<file path="src/rtl/regfile_param.sv">
// Parametrised 2-read/1-write register file with a post-reset clear engine, zero register and bypass.
// Read latency RD_LAT (0 or 1). Writes are dropped while ready is low, and each drop raises wr_drop for one cycle.
module regfile_param #(
    parameter int WIDTH    = 16,
    parameter int DEPTH    = 8,
    parameter int AW       = $clog2(DEPTH),
    parameter int ZERO_REG = 1,
    parameter int BYPASS   = 1,
    parameter int RD_LAT   = 0
) (
    input  logic             clk,
    input  logic             rst,
    input  logic [AW-1:0]    regA,
    input  logic [AW-1:0]    regB,
    input  logic [AW-1:0]    Destreg,
    input  logic [WIDTH-1:0] Data,
    input  logic             en,
    output logic [WIDTH-1:0] contRegA,
    output logic [WIDTH-1:0] contRegB,
    output logic             ready,
    output logic             wr_drop
);

    localparam logic [0:0] CLEAR = 1'b0;
    localparam logic [0:0] RUN   = 1'b1;

    logic [0:0]       state;
    logic [AW-1:0]    ptr;
    logic [WIDTH-1:0] mem [DEPTH];

    logic             wr_en;
    logic [AW-1:0]    wr_addr;
    logic [WIDTH-1:0] wr_data;

    logic [AW-1:0]    raddr   [2];
    logic [WIDTH-1:0] rd_comb [2];

    assign ready = (state == RUN);

    always_ff @(posedge clk) begin
        if (rst) begin
            state   <= CLEAR;
            ptr     <= '0;
            wr_drop <= 1'b0;
        end else begin
            wr_drop <= en && !ready;
            if (state == CLEAR) begin
                ptr <= ptr + AW'(1);
                if (ptr == AW'(DEPTH - 1)) begin
                    state <= RUN;
                end
            end
        end
    end

    // The clear engine and writeback share the one array write port.
    always_comb begin
        wr_en   = 1'b0;
        wr_addr = Destreg;
        wr_data = Data;
        if (state == CLEAR) begin
            wr_en   = !rst;
            wr_addr = ptr;
            wr_data = '0;
        end else if (en && !rst && !(ZERO_REG != 0 && Destreg == '0)) begin
            wr_en = 1'b1;
        end
    end

    always_ff @(posedge clk) begin
        if (wr_en) begin
            mem[wr_addr] <= wr_data;
        end
    end

    assign raddr[0] = regA;
    assign raddr[1] = regB;

    always_comb begin
        for (int p = 0; p < 2; p++) begin
            rd_comb[p] = mem[raddr[p]];
            if (BYPASS != 0 && en && Destreg == raddr[p]) begin
                rd_comb[p] = Data;
            end
            if (!ready || (ZERO_REG != 0 && raddr[p] == '0)) begin
                rd_comb[p] = '0;
            end
        end
    end

    generate
        if (RD_LAT == 0) begin : g_comb_rd
            assign contRegA = rd_comb[0];
            assign contRegB = rd_comb[1];
        end else begin : g_reg_rd
            always_ff @(posedge clk) begin
                if (rst) begin
                    contRegA <= '0;
                    contRegB <= '0;
                end else begin
                    contRegA <= rd_comb[0];
                    contRegB <= rd_comb[1];
                end
            end
        end
    endgenerate

endmodule

</file>
<file path="config.mk">
export PLATFORM = asap7
export DESIGN_NAME = regfile_param
export DESIGN_NICKNAME = d
export VERILOG_FILES = /design/src/rtl/regfile_param.sv
export SDC_FILE = /design/constraint.sdc
export NUM_CORES = 1
export LEC_CHECK = 0
export BUFFER_PORTS_ARGS = -buffer_cell BUFx4_ASAP7_75t_R
export CAP_MARGIN = 20
export CORE_MARGIN = 0.5
export CORE_UTILIZATION = 26
export CORNER = TC
export CTS_BUF_LIST = BUFx4_ASAP7_75t_R BUFx8_ASAP7_75t_R
export DETAILED_ROUTE_END_ITERATION = 8
export GPL_TIMING_DRIVEN = 1
export PLACE_DENSITY = 0.46
export SYNTH_ARGS = -nofsm -noshare
export SYNTH_HDL_FRONTEND = slang
export SYNTH_SLANG_ARGS = --single-unit
</file>
<file path="constraint.sdc">
# times in ps, capacitances in fF
create_clock -name clk -period 300 [get_ports clk]
set_input_delay 60 -clock clk [delete_from_list [all_inputs] [get_ports clk]]
set_output_delay 60 -clock clk [all_outputs]
set_load 2 [all_outputs]
</file>
# == Word level (Yosys, flattened, before mapping) ==
# Memory sizes are Yosys's and may differ from the RTL's.
# Index checks and enable logic that the tools add are counted.
# op_classes
add_sub_neg,1
mul,0
div,0
magnitude_cmp,0
eq_ne,3
shifts,0
mux,12
bitwise,0
n_reduce_logical,13
# ops
cell,n
$mux W16,5
$logic_not A3 Y1,3
$eq A3 B3 Y1,2
$mux W1,6
$logic_and A1 B1 Y1,5
$add A3 B1 Y3 const B,1
$eq A3 B3 Y1 const B,1
$logic_not A1 Y1,3
$mux W3,1
$logic_or A1 B1 Y1,2
# word_totals
ff_bits,5
latchBits,0
ram_bits,128
romBits,0
inputBits,28
output_inout_bits,34
wordCells,33
memories,1
# memory_table
memory,words,word_bits,read_ports,rd_clocked_by_memory_dff,wr,line,text
mem,8,16,2,0,1,29,logic [WIDTH-1:0] mem [DEPTH];

# == Depth between registers and ports, before layout ==
# Gate-level depths: netlist of the first run.
# logic_depth
depth_word,7
mapped_depth,7

# == Least setup slack after synthesis of the first run ==
# No wires, ideal clock.
# synth_path
path_type,input port to output port
from,in regA[1]
to,out contRegA[14]
arrival_time_ps,227.4
required_time_ps,240.0
slack_ps,12.6
path_stages,5
path_cell_list,BUFx6f -> NOR2x1 -> OA211x2 -> OR5x1 -> OA211x2
# synth_via
elab_chain_cells,4
# synth_rtl
item,line,text
from (decl),13,"input logic [AW-1:0] regA,"
branches (longest 3 deep; another with $mem_v2 Z8 W16),-,
$mux W16 (*),85,if (!ready || (ZERO_REG != 0 && raddr[p] == '0)) begin
to (decl),18,"output logic [WIDTH-1:0] contRegA,"
# Every way passes the cells marked *.

==> results.tsv, run 1 <==
metric	value	unit
Ys Warns	1	
mapped cell area	117	um2
Max Clk Rate	2.74	GHz
Critical R2R Launch	ready	
min setup slack post-route	-64.4	ps
FILL cells	2140	
post-synthesis xor/xnor area fraction	0.959	%
vias in the first global route	8084	
worst r2r path cells	7	
r2r setup slk	2	ps
outcome	complete, but fails checks	
first-pass GRT wire length	4.83	mm
maximum vdd drop	4.68	mV
Total GRT Usage	8.22	%
Overall Power	1960	uW
Final Wtd Congestion	0.548	
Post-Layout Cell Count	1276	
# port buffers	61	
Vias	9373	
failing checks	setup timing	
Top-Level Pins	62	
Slew Limit Fails	0	
Hold Path Stages	3	
Clock power frac	23.7	%
Tmin final	364	ps
Syn Area/Cell	0.120	um2
Initial Util	26.3	%
CP arrival	304	ps
Hold Crit Class	in -> reg	
syn nets	1005	
DRT iter0 DRCs	170	
worst-path maximum fanout	3	
Worst Setup Start Kind	register	
Synth Instances	977	
pre-CTS WS	-48.3	ps
Hold Violations, Final	0	
Sw Pwr	585	uW
RSZ-0062 raised after global routing	yes	
Remaining DRCs	0	
total grt overflow	0	
Worst Tran Pin Value	90.2	ps
Reg power frac	44.6	%
Skew-Pair Late Insertion Delay	80	ps
Nets	1135	
post-synthesis compound-gate area fraction	32.7	%
Max Cap Violations	0	
Max-slew headroom	71.8	%
pwr/cell area	13900	nW/um2
Seq/Total Area, Yosys	33.1	%
Adder-Cell Fraction of Synth Area	0	%
final WL	3.49	mm
largest family of logic cells by synthesized area	compound AO/OA/AOI/OAI gates	
Critical Path RT	240	ps
synthesis-to-layout area growth	20.8	%
final setup fails	32	
Die Wd	22.2	um
Final Cell Area	141	um2
DR WL/cell	2.74	um
Worst-path clk slew	17	ps
CP max-delay cell	DFFHQNx1	
clock sink count	133	
Leak	0.145	uW
worst path cell trace	NAND2x1, OA211x2, OR5x1, OA211x2, BUFx6f	
Ant. Diodes	0	
commonest cells after routing, fill and taps aside	153 x NAND2x1, 142 x OA21x2, 133 x DFFHQNx1	
clk buf depth	2	
Unique masters post-synth	24	
CTS tree	built	
post-detail-place hpwl	2.35	mm
FP Rows	78	
Inst Count DP	1203	
Area after DPL	131	um2
share of post-route cells with drive strength above 1	47.8	%
Simple-Gate Fraction of Synth Area	25.8	%
Hold Path End	ready	
Pint	1380	uW
Reg2Reg Capture Point	mem[5][14]	
H-tree depth	4	
Initial DRT Pass Iterations	5	
Die ar.	494	um2
number of buffers created by CTS	17	
hold path start	rst	
most common cell after layout, fill and taps aside	NAND2x1	
combinational power share	31.7	%
worst slack on hold paths	16.9	ps
Sw Share	29.8	%
Worst Setup End Kind	primary output	
largest net degree at the start of global routing	33	
clock skew	4.67	ps
slowest cell delay on critical path	65	ps
core area	446	um2
Final Cycle Share	121	%
vias per cell	7.35	
most used cell, CP	OA211x2	
Detail Route Antenna Nets	0	
Root Driver	BUFx4	
Crit Path Class	reg -> out	
Yosys reg bits	133	
Die H	22.2	um
[metal layers]
metal | part of all wire [%] | wire, um | track usage [%]
M7 | 0 | 0 | 0
M2 | 45 | 1560 | 20.8
M4 | 8.4 | 294 | 2.64
M5 | 0.74 | 26 | 0.955
M6 | 0.029 | 1 | 0
M3 | 46 | 1610 | 15.7
[worst max-delay path by stage]
stage                           from  depth (start not counted)            to
final                     mem[2][14]                          5  contRegB[14]
after global routing      mem[6][14]                          6  contRegB[14]
after CTS                 mem[2][14]                          5  contRegB[14]
after detailed placement     regB[1]                          8  contRegB[14]
after global placement       regB[1]                          8  contRegB[14]
after floorplan              regA[1]                          5  contRegA[14]
[logic make-up after synthesis]
logic type / after synthesis
and+or+nand+nor: 342
xor gates and xnor gates: 7
AOI/OAI and AO/OA: 372
buffers and inverters: 123
DFF: 133
[stage by stage]
| stage | utilization [%] | TNS [ps] |
|---|---|---|
| floorplan | - | 0 |
| global placement | 29.3 | -1382 |
| detailed placement | 29.3 | -1399 |
| CTS | 30.8 | -1604 |
| global route | 31.7 | -1663 |
| finish | 31.7 | -1308 |
[power by group through the flow]
| stage | Sequential (uW) | Clock [uW] | Combinational, uW |
|---|---|---|---|
| 2_1_floorplan | 880 | 0 | 494 |
| 3_3_place_gp | 899 | 0 | 571 |
| 3_5_place_dp | 897 | 0 | 573 |
| 4_1_cts | 879 | 472 | 586 |
| 5_1_grt | 885 | 489 | 648 |
| 6_report | 875 | 465 | 621 |
[state kept, by name, indices dropped and copies added, names as in the netlist]
| name | cells |
|---|---|
| mem | 128 |
| ptr | 3 |
| ready | 1 |
| wr_drop | 1 |
[Yosys cell counts]
master	instances	share of area [%]
XOR2x2	4	0.55
XNOR2x2	3	0.41
OA21x2	142	12
OA211x2	66	6.6
BUFx6f	10	1.2
INVx1	43	1.6
NAND2x1	156	12
AND4x1	2	0.17
INVx2	5	0.25
BUFx4f	3	0.30
AND3x1	5	0.37
DFFHQNx1	133	33
AO221x1	5	0.62
AND2x2	80	6.0
AO21x1	113	8.4
AOI221x1	3	0.52
NOR3x1	2	0.27
BUFx3	18	1.3
OR3x1	43	3.2
AO21x2	11	0.96
OR5x1	2	0.20
AOI21x1	32	3.2
NOR2x1	52	3.9
BUFx2	44	2.7
[critical path, delay by kind of cell, from the launching register on]
kind                   cells  cell delay [ps]
AO/OA/AOI/OAI              2               77
flip-flops                 1               65
buffers and inverters      1               20
AND/OR/NAND/NOR            2               61
[cell type report]
type	instances	area (um2)	share of cell area, %
Sequential cell	133	38.8	27.4
Timing Repair Buffer	185	21.5	15.2
Clock buffer	21	3.53	2.49
Clock inverter	11	0.919	0.649
Inverter	48	2.22	1.57
Tap cell	156	4.55	3.22
Multi-Input combinational cell	722	70.0	49.5
[repair_timing]
item,CTS,global route
resized for setup,37,56
pin swaps,24,91
hold buffers,1,0
endpoints found under the setup margin,32,54
cloned,0,6
setup buffers,10,24
endpoints found under the hold margin,2,0
(Power assumes the default switching activity.)
==> run 2: changes to the inputs <==
Settings changed: ABC_AREA set to 1, SLEW_MARGIN set to 20.
==> results.tsv, run 2 <==
metric	value	unit
Top Registers	mem x128, ptr x3	
largest net degree at the start of global routing	25	
Detail Route Antenna Nets	0	
Vias	11089	
Worst Setup End Kind	primary output	
core area	544	um2
Ant. Diodes	0	
Worst path depth	6	
Most flops, register	mem	
Die Wd	24.5	um
Async S/R FF share, synth	0	%
Area after DPL	164	um2
Worst Tran Pin Value	81.7	ps
clock sink count	133	
Total GRT Usage	8.66	%
CP arrival	259	ps
Initial Util	26.4	%
post-synthesis compound-gate area fraction	41.0	%
Final Cycle Share	106	%
Die H	24.5	um
number of buffers created by CTS	17	
post-detail-place hpwl	3.22	mm
final setup fails	32	
Max Cap Violations	0	
worst-path maximum fanout	5	
Initial DRT Pass Iterations	4	
setup tns final	-469	ps
cell with the most instances after synthesis	OAI21x1	
Synth Instances	1217	
clock skew	4.68	ps
Syn Area/Cell	0.118	um2
Ys Warns	1	
Remaining DRCs	0	
outcome	complete, but fails checks	
Nets	1370	
Final Wtd Congestion	0.553	
RSZ-0062 raised after global routing	yes	
commonest cells after routing, fill and taps aside	330 x OAI21x1, 148 x INVx1, 133 x DFFHQNx1	
Top-Level Pins	62	
clk buf depth	2	
DR WL/cell	2.79	um
Hold Violations, Final	0	
# port buffers	61	
share of post-route cells with drive strength above 1	26.9	%
mapped cell area	144	um2
top cells by area, synth	DFFHQNx1 27%, OAI21x1 27%, NAND2x1 7.3%, AOI21x1 6.9%, NOR2x1 5.5%	
Crit Path Class	reg -> out	
vias in the first global route	10038	
failing checks	setup timing	
Max-slew headroom	74.5	%
Root Driver	BUFx8	
DRT iter0 DRCs	133	
top post-synthesis cells by count	330 x OAI21x1, 150 x INVx1, 133 x DFFHQNx1	
Hold-fix buffers, CTS	0	
area leader, netlist	DFFHQNx1	
Hold Crit Class	in -> reg	
worst r2r path cells	8	
CTS tree	built	
Top delay family on crit path	buffers and inverters	
Simple-Gate Fraction of Synth Area	20.8	%
synthesis-to-layout area growth	17.4	%
pwr/cell area	7350	nW/um2
Seq/Total Area, Yosys	27.0	%
H-tree depth	4	
post-synthesis xor/xnor area fraction	0.446	%
Tmin final	319	ps
min setup slack post-route	-19.3	ps
final WL	4.25	mm
Final Cell Area	169	um2
Die ar.	602	um2
vias per cell	7.27	
slowest cell delay on critical path	60	ps
Hold Path Stages	3	
Worst Setup Start Kind	register	
Crit path buffers/inverters	3	
Most used DFF post-synth	DFFHQNx1	
first-pass GRT wire length	6.25	mm
worst path cell trace	INVx2, AND2x4, BUFx6f, OAI21x1, AOI21x1, BUFx4f	
Yosys reg bits	133	
area share of the largest cell type after synthesis	27.0	%
Leak	0.163	uW
Largest register FFs	128	
Skew-Pair Late Insertion Delay	65	ps
Critical Path RT	240	ps
Slew Limit Fails	0	
total grt overflow	0	
Worst-path clk slew	15	ps
FP Rows	86	
largest family of logic cells by synthesized area	compound AO/OA/AOI/OAI gates	
maximum vdd drop	2.85	mV
Unique masters post-synth	27	
most common cell after layout, fill and taps aside	OAI21x1	
Max Clk Rate	3.13	GHz
syn nets	1245	
CP max-delay cell	DFFHQNx1	
Adder-Cell Fraction of Synth Area	0	%
-- run 2: cell types whose count changed in the layout (fill, tap and decap cells not counted), sizes merged, moves of 26 or more --
cell,delta
AOI21,+53
AO21,-77
NAND3,+32
NAND2,-26
INV,+109
OA211,-66
OA21,-78
OAI21,+330
NOR2,+48
OR3,-41
AND2,-49
-- run 2: timing repair --
action                                  CTS  global route
setup buffers                             2             0
pin swaps                                 8             5
endpoints found under the setup margin   32            32
endpoints found under the hold margin     0             0
gates cloned                              0             0
resized for setup                        45             2
-- run 2: final timing paths --
check                                start            to  slack [ps]
worst min-delay path                    en       wr_drop          42
worst min register to register  mem[0][15]    mem[0][15]          56
worst max register to register       ready     mem[2][6]          17
worst max-delay path                 ready  contRegB[13]         -19
-- run 2: report_power, final --
part           internal (uW)  switching (uW)  total [uW]
Sequential               529            2.50         532
Clock                    226             215         440
Combinational            101             168         269
Total                    857             385        1240
-- run 2: cell type report --
cell class,count,area (um2)
timing repair buffer,201,24.1
multi-input combinational,831,89.9
sequential,133,38.8
clock inverter,10,0.714
inverter,158,7.17
tap,172,5.02
fill,2592,375
clock buffer,20,3.35
-- run 2: worst min-delay path, delay by kind of cell --
kind                   cells  cell delay (ps)
and+or+nand+nor            1               16
buffers and inverters      2               44
-- run 2: per-layer routing --
metal / global-route usage, % / wire, um
M6: 0 / 0
M4: 1.18 / 207
M3: 18.8 / 2250
M2: 19.9 / 1730
M5: 1.67 / 66
M7: 0 / 0
-- run 2: stage by stage --
step | cells | utilization [%] | total power (uW) | worst slack [ps] | hold WS, ps
2_1_floorplan | 1217 | - | 732 | 0.0904 | 52.3
3_5_place_dp | 1493 | 30.1 | 818 | -23.3 | 56.8
4_1_cts | 1525 | 31.0 | 1250 | -25.9 | 36.9
6_report | 1525 | 31.0 | 1240 | -19.3 | 42.1
3_3_place_gp | 1493 | 30.1 | 818 | -21.9 | 56.5
5_1_grt | 1525 | 31.0 | 1270 | -31.1 | 37.9
-- run 2: logic make-up after synthesis --
family	Yosys count
DFF	133
AOI/OAI and AO/OA	526
buffers and inverters	253
and+or+nand+nor	301
xor gates and xnor gates	4
==> run 3: changes to the inputs <==
Settings changed: CORE_UTILIZATION 26 to 63, PLACE_DENSITY 0.46 to 0.87.
==> results.tsv, run 3 (synthesis gave the netlist of run 2 again) <==
metric	value	unit
CTS tree	built	
Hold Violations, Final	0	
maximum vdd drop	3.66	mV
min setup slack post-route	-29.5	ps
Final Cell Area	162	um2
H-tree depth	4	
Largest register FFs	128	
Nets	1318	
Max Cap Violations	0	
Skew-Pair Late Insertion Delay	81	ps
failing checks	setup timing	
Top-Level Pins	62	
worst slack on hold paths	25.6	ps
clock sink count	133	
Crit Path Class	in -> out	
Worst Setup Start Kind	input port	
Initial Util	64.3	%
Top Registers	mem x128, ptr x3	
Leak	0.155	uW
largest net degree at the start of global routing	62	
Detail Route Antenna Nets	0	
Max Clk Rate	3.03	GHz
Remaining DRCs	0	
final WL	3.43	mm
Max-slew headroom	65.0	%
first-pass GRT wire length	5.39	mm
pwr/cell area	7720	nW/um2
worst-path maximum fanout	45	
Vias	11086	
Die ar.	260	um2
Tmin final	330	ps
Die Wd	16.1	um
RSZ-0062 raised after global routing	yes	
Total GRT Usage	16.4	%
Ant. Diodes	0	
vias in the first global route	10144	
# port buffers	61	
Critical Path RT	240	ps
Area after DPL	156	um2
Final Cycle Share	110	%
Overall Power	1250	uW
Worst Tran Pin Value	112	ps
final setup fails	33	
setup tns final	-791	ps
clock skew	6.49	ps
clk buf depth	2	
DRT iter0 DRCs	161	
core area	224	um2
pre-CTS WS	-28.0	ps
total grt overflow	0	
Root Driver	BUFx4	
Initial DRT Pass Iterations	4	
Worst Setup End Kind	primary output	
vias per cell	7.85	
Final Wtd Congestion	0.613	
FP Rows	55	
number of buffers created by CTS	17	
CP arrival	270	ps
FILL cells	1036	
Most flops, register	mem	
Slew Limit Fails	0	
DR WL/cell	2.43	um
synthesis-to-layout area growth	12.7	%
most common cell after layout, fill and taps aside	OAI21x1	
Worst-path clk slew	19	ps
Hold Crit Class	in -> reg	
share of post-route cells with drive strength above 1	23.9	%
commonest cells after routing, fill and taps aside	330 x OAI21x1, 148 x INVx1, 133 x DFFHQNx1	
outcome	complete, but fails checks	
post-detail-place hpwl	2.52	mm
Die H	16.1	um
[run 3: changes by cell type in the layout (fill, tap and decap cells not counted), sizes merged]
cell	previous run	this run
BUF	221	171
[run 3: final timing paths]
check	start	to	slack, ps	cells past startpoint
setup / recovery	regA[0]	contRegA[14]	-30	7
hold / removal	en	wr_drop	26	3
setup reg to reg	ready	mem[4][5]	6	8
hold reg to reg	mem[0][13]	mem[0][13]	55	1
[run 3: worst max-delay path: stages]
cell	delay, ps
BUFx4	32
BUFx24	34
OA21x2	44
AOI21x1	15
NOR2x1	14
AOI21x1	17
BUFx4f	20
[run 3: per-layer routing]
| metal | part of all wire (%) | wire length, um | GRT usage, % | vias up |
|---|---|---|---|---|
| M6 | 0 | 0 | 0 | 0 |
| M1 | - | - | - | 4119 |
| M7 | 0 | 0 | 0 | - |
| M5 | 2.2 | 75 | 2.86 | 0 |
| M2 | 31 | 1070 | 37.2 | 5984 |
| M3 | 53 | 1800 | 35.1 | 885 |
| M4 | 14 | 484 | 4.28 | 98 |
[run 3: per-stage QoR]
stage	util [%]	cells
global placement	69.8	1378
CTS	72.4	1411
floorplan	-	1217
detailed placement	69.8	1378
finish	72.5	1413
global route	72.5	1413
[run 3: power breakdown]
part	internal, uW	switching (uW)
sequential	528	2.52
combinational	86.3	157
clock	256	223
total	871	382
[run 3: what timing repair did]
action                                  4_1_cts  5_1_grt
endpoints found under the setup margin       33       64
hold buffers                                  0        0
gates cloned                                  1        0
pin swaps                                     1        3
hold endpoints to repair                      0        0
gates resized for setup                      44        2
setup buffers                                 0        2
[run 3: area by class of cell]
type	count	area, um2	share of cell area [%]
multi-input cells	831	89.7	55.3
flip-flops and latches	133	38.8	23.9
repair buffers	149	18.7	11.5
inverters	158	7.17	4.42
clock buffers	22	3.78	2.33
well taps	110	3.21	1.98
clock inverters	10	0.860	0.530
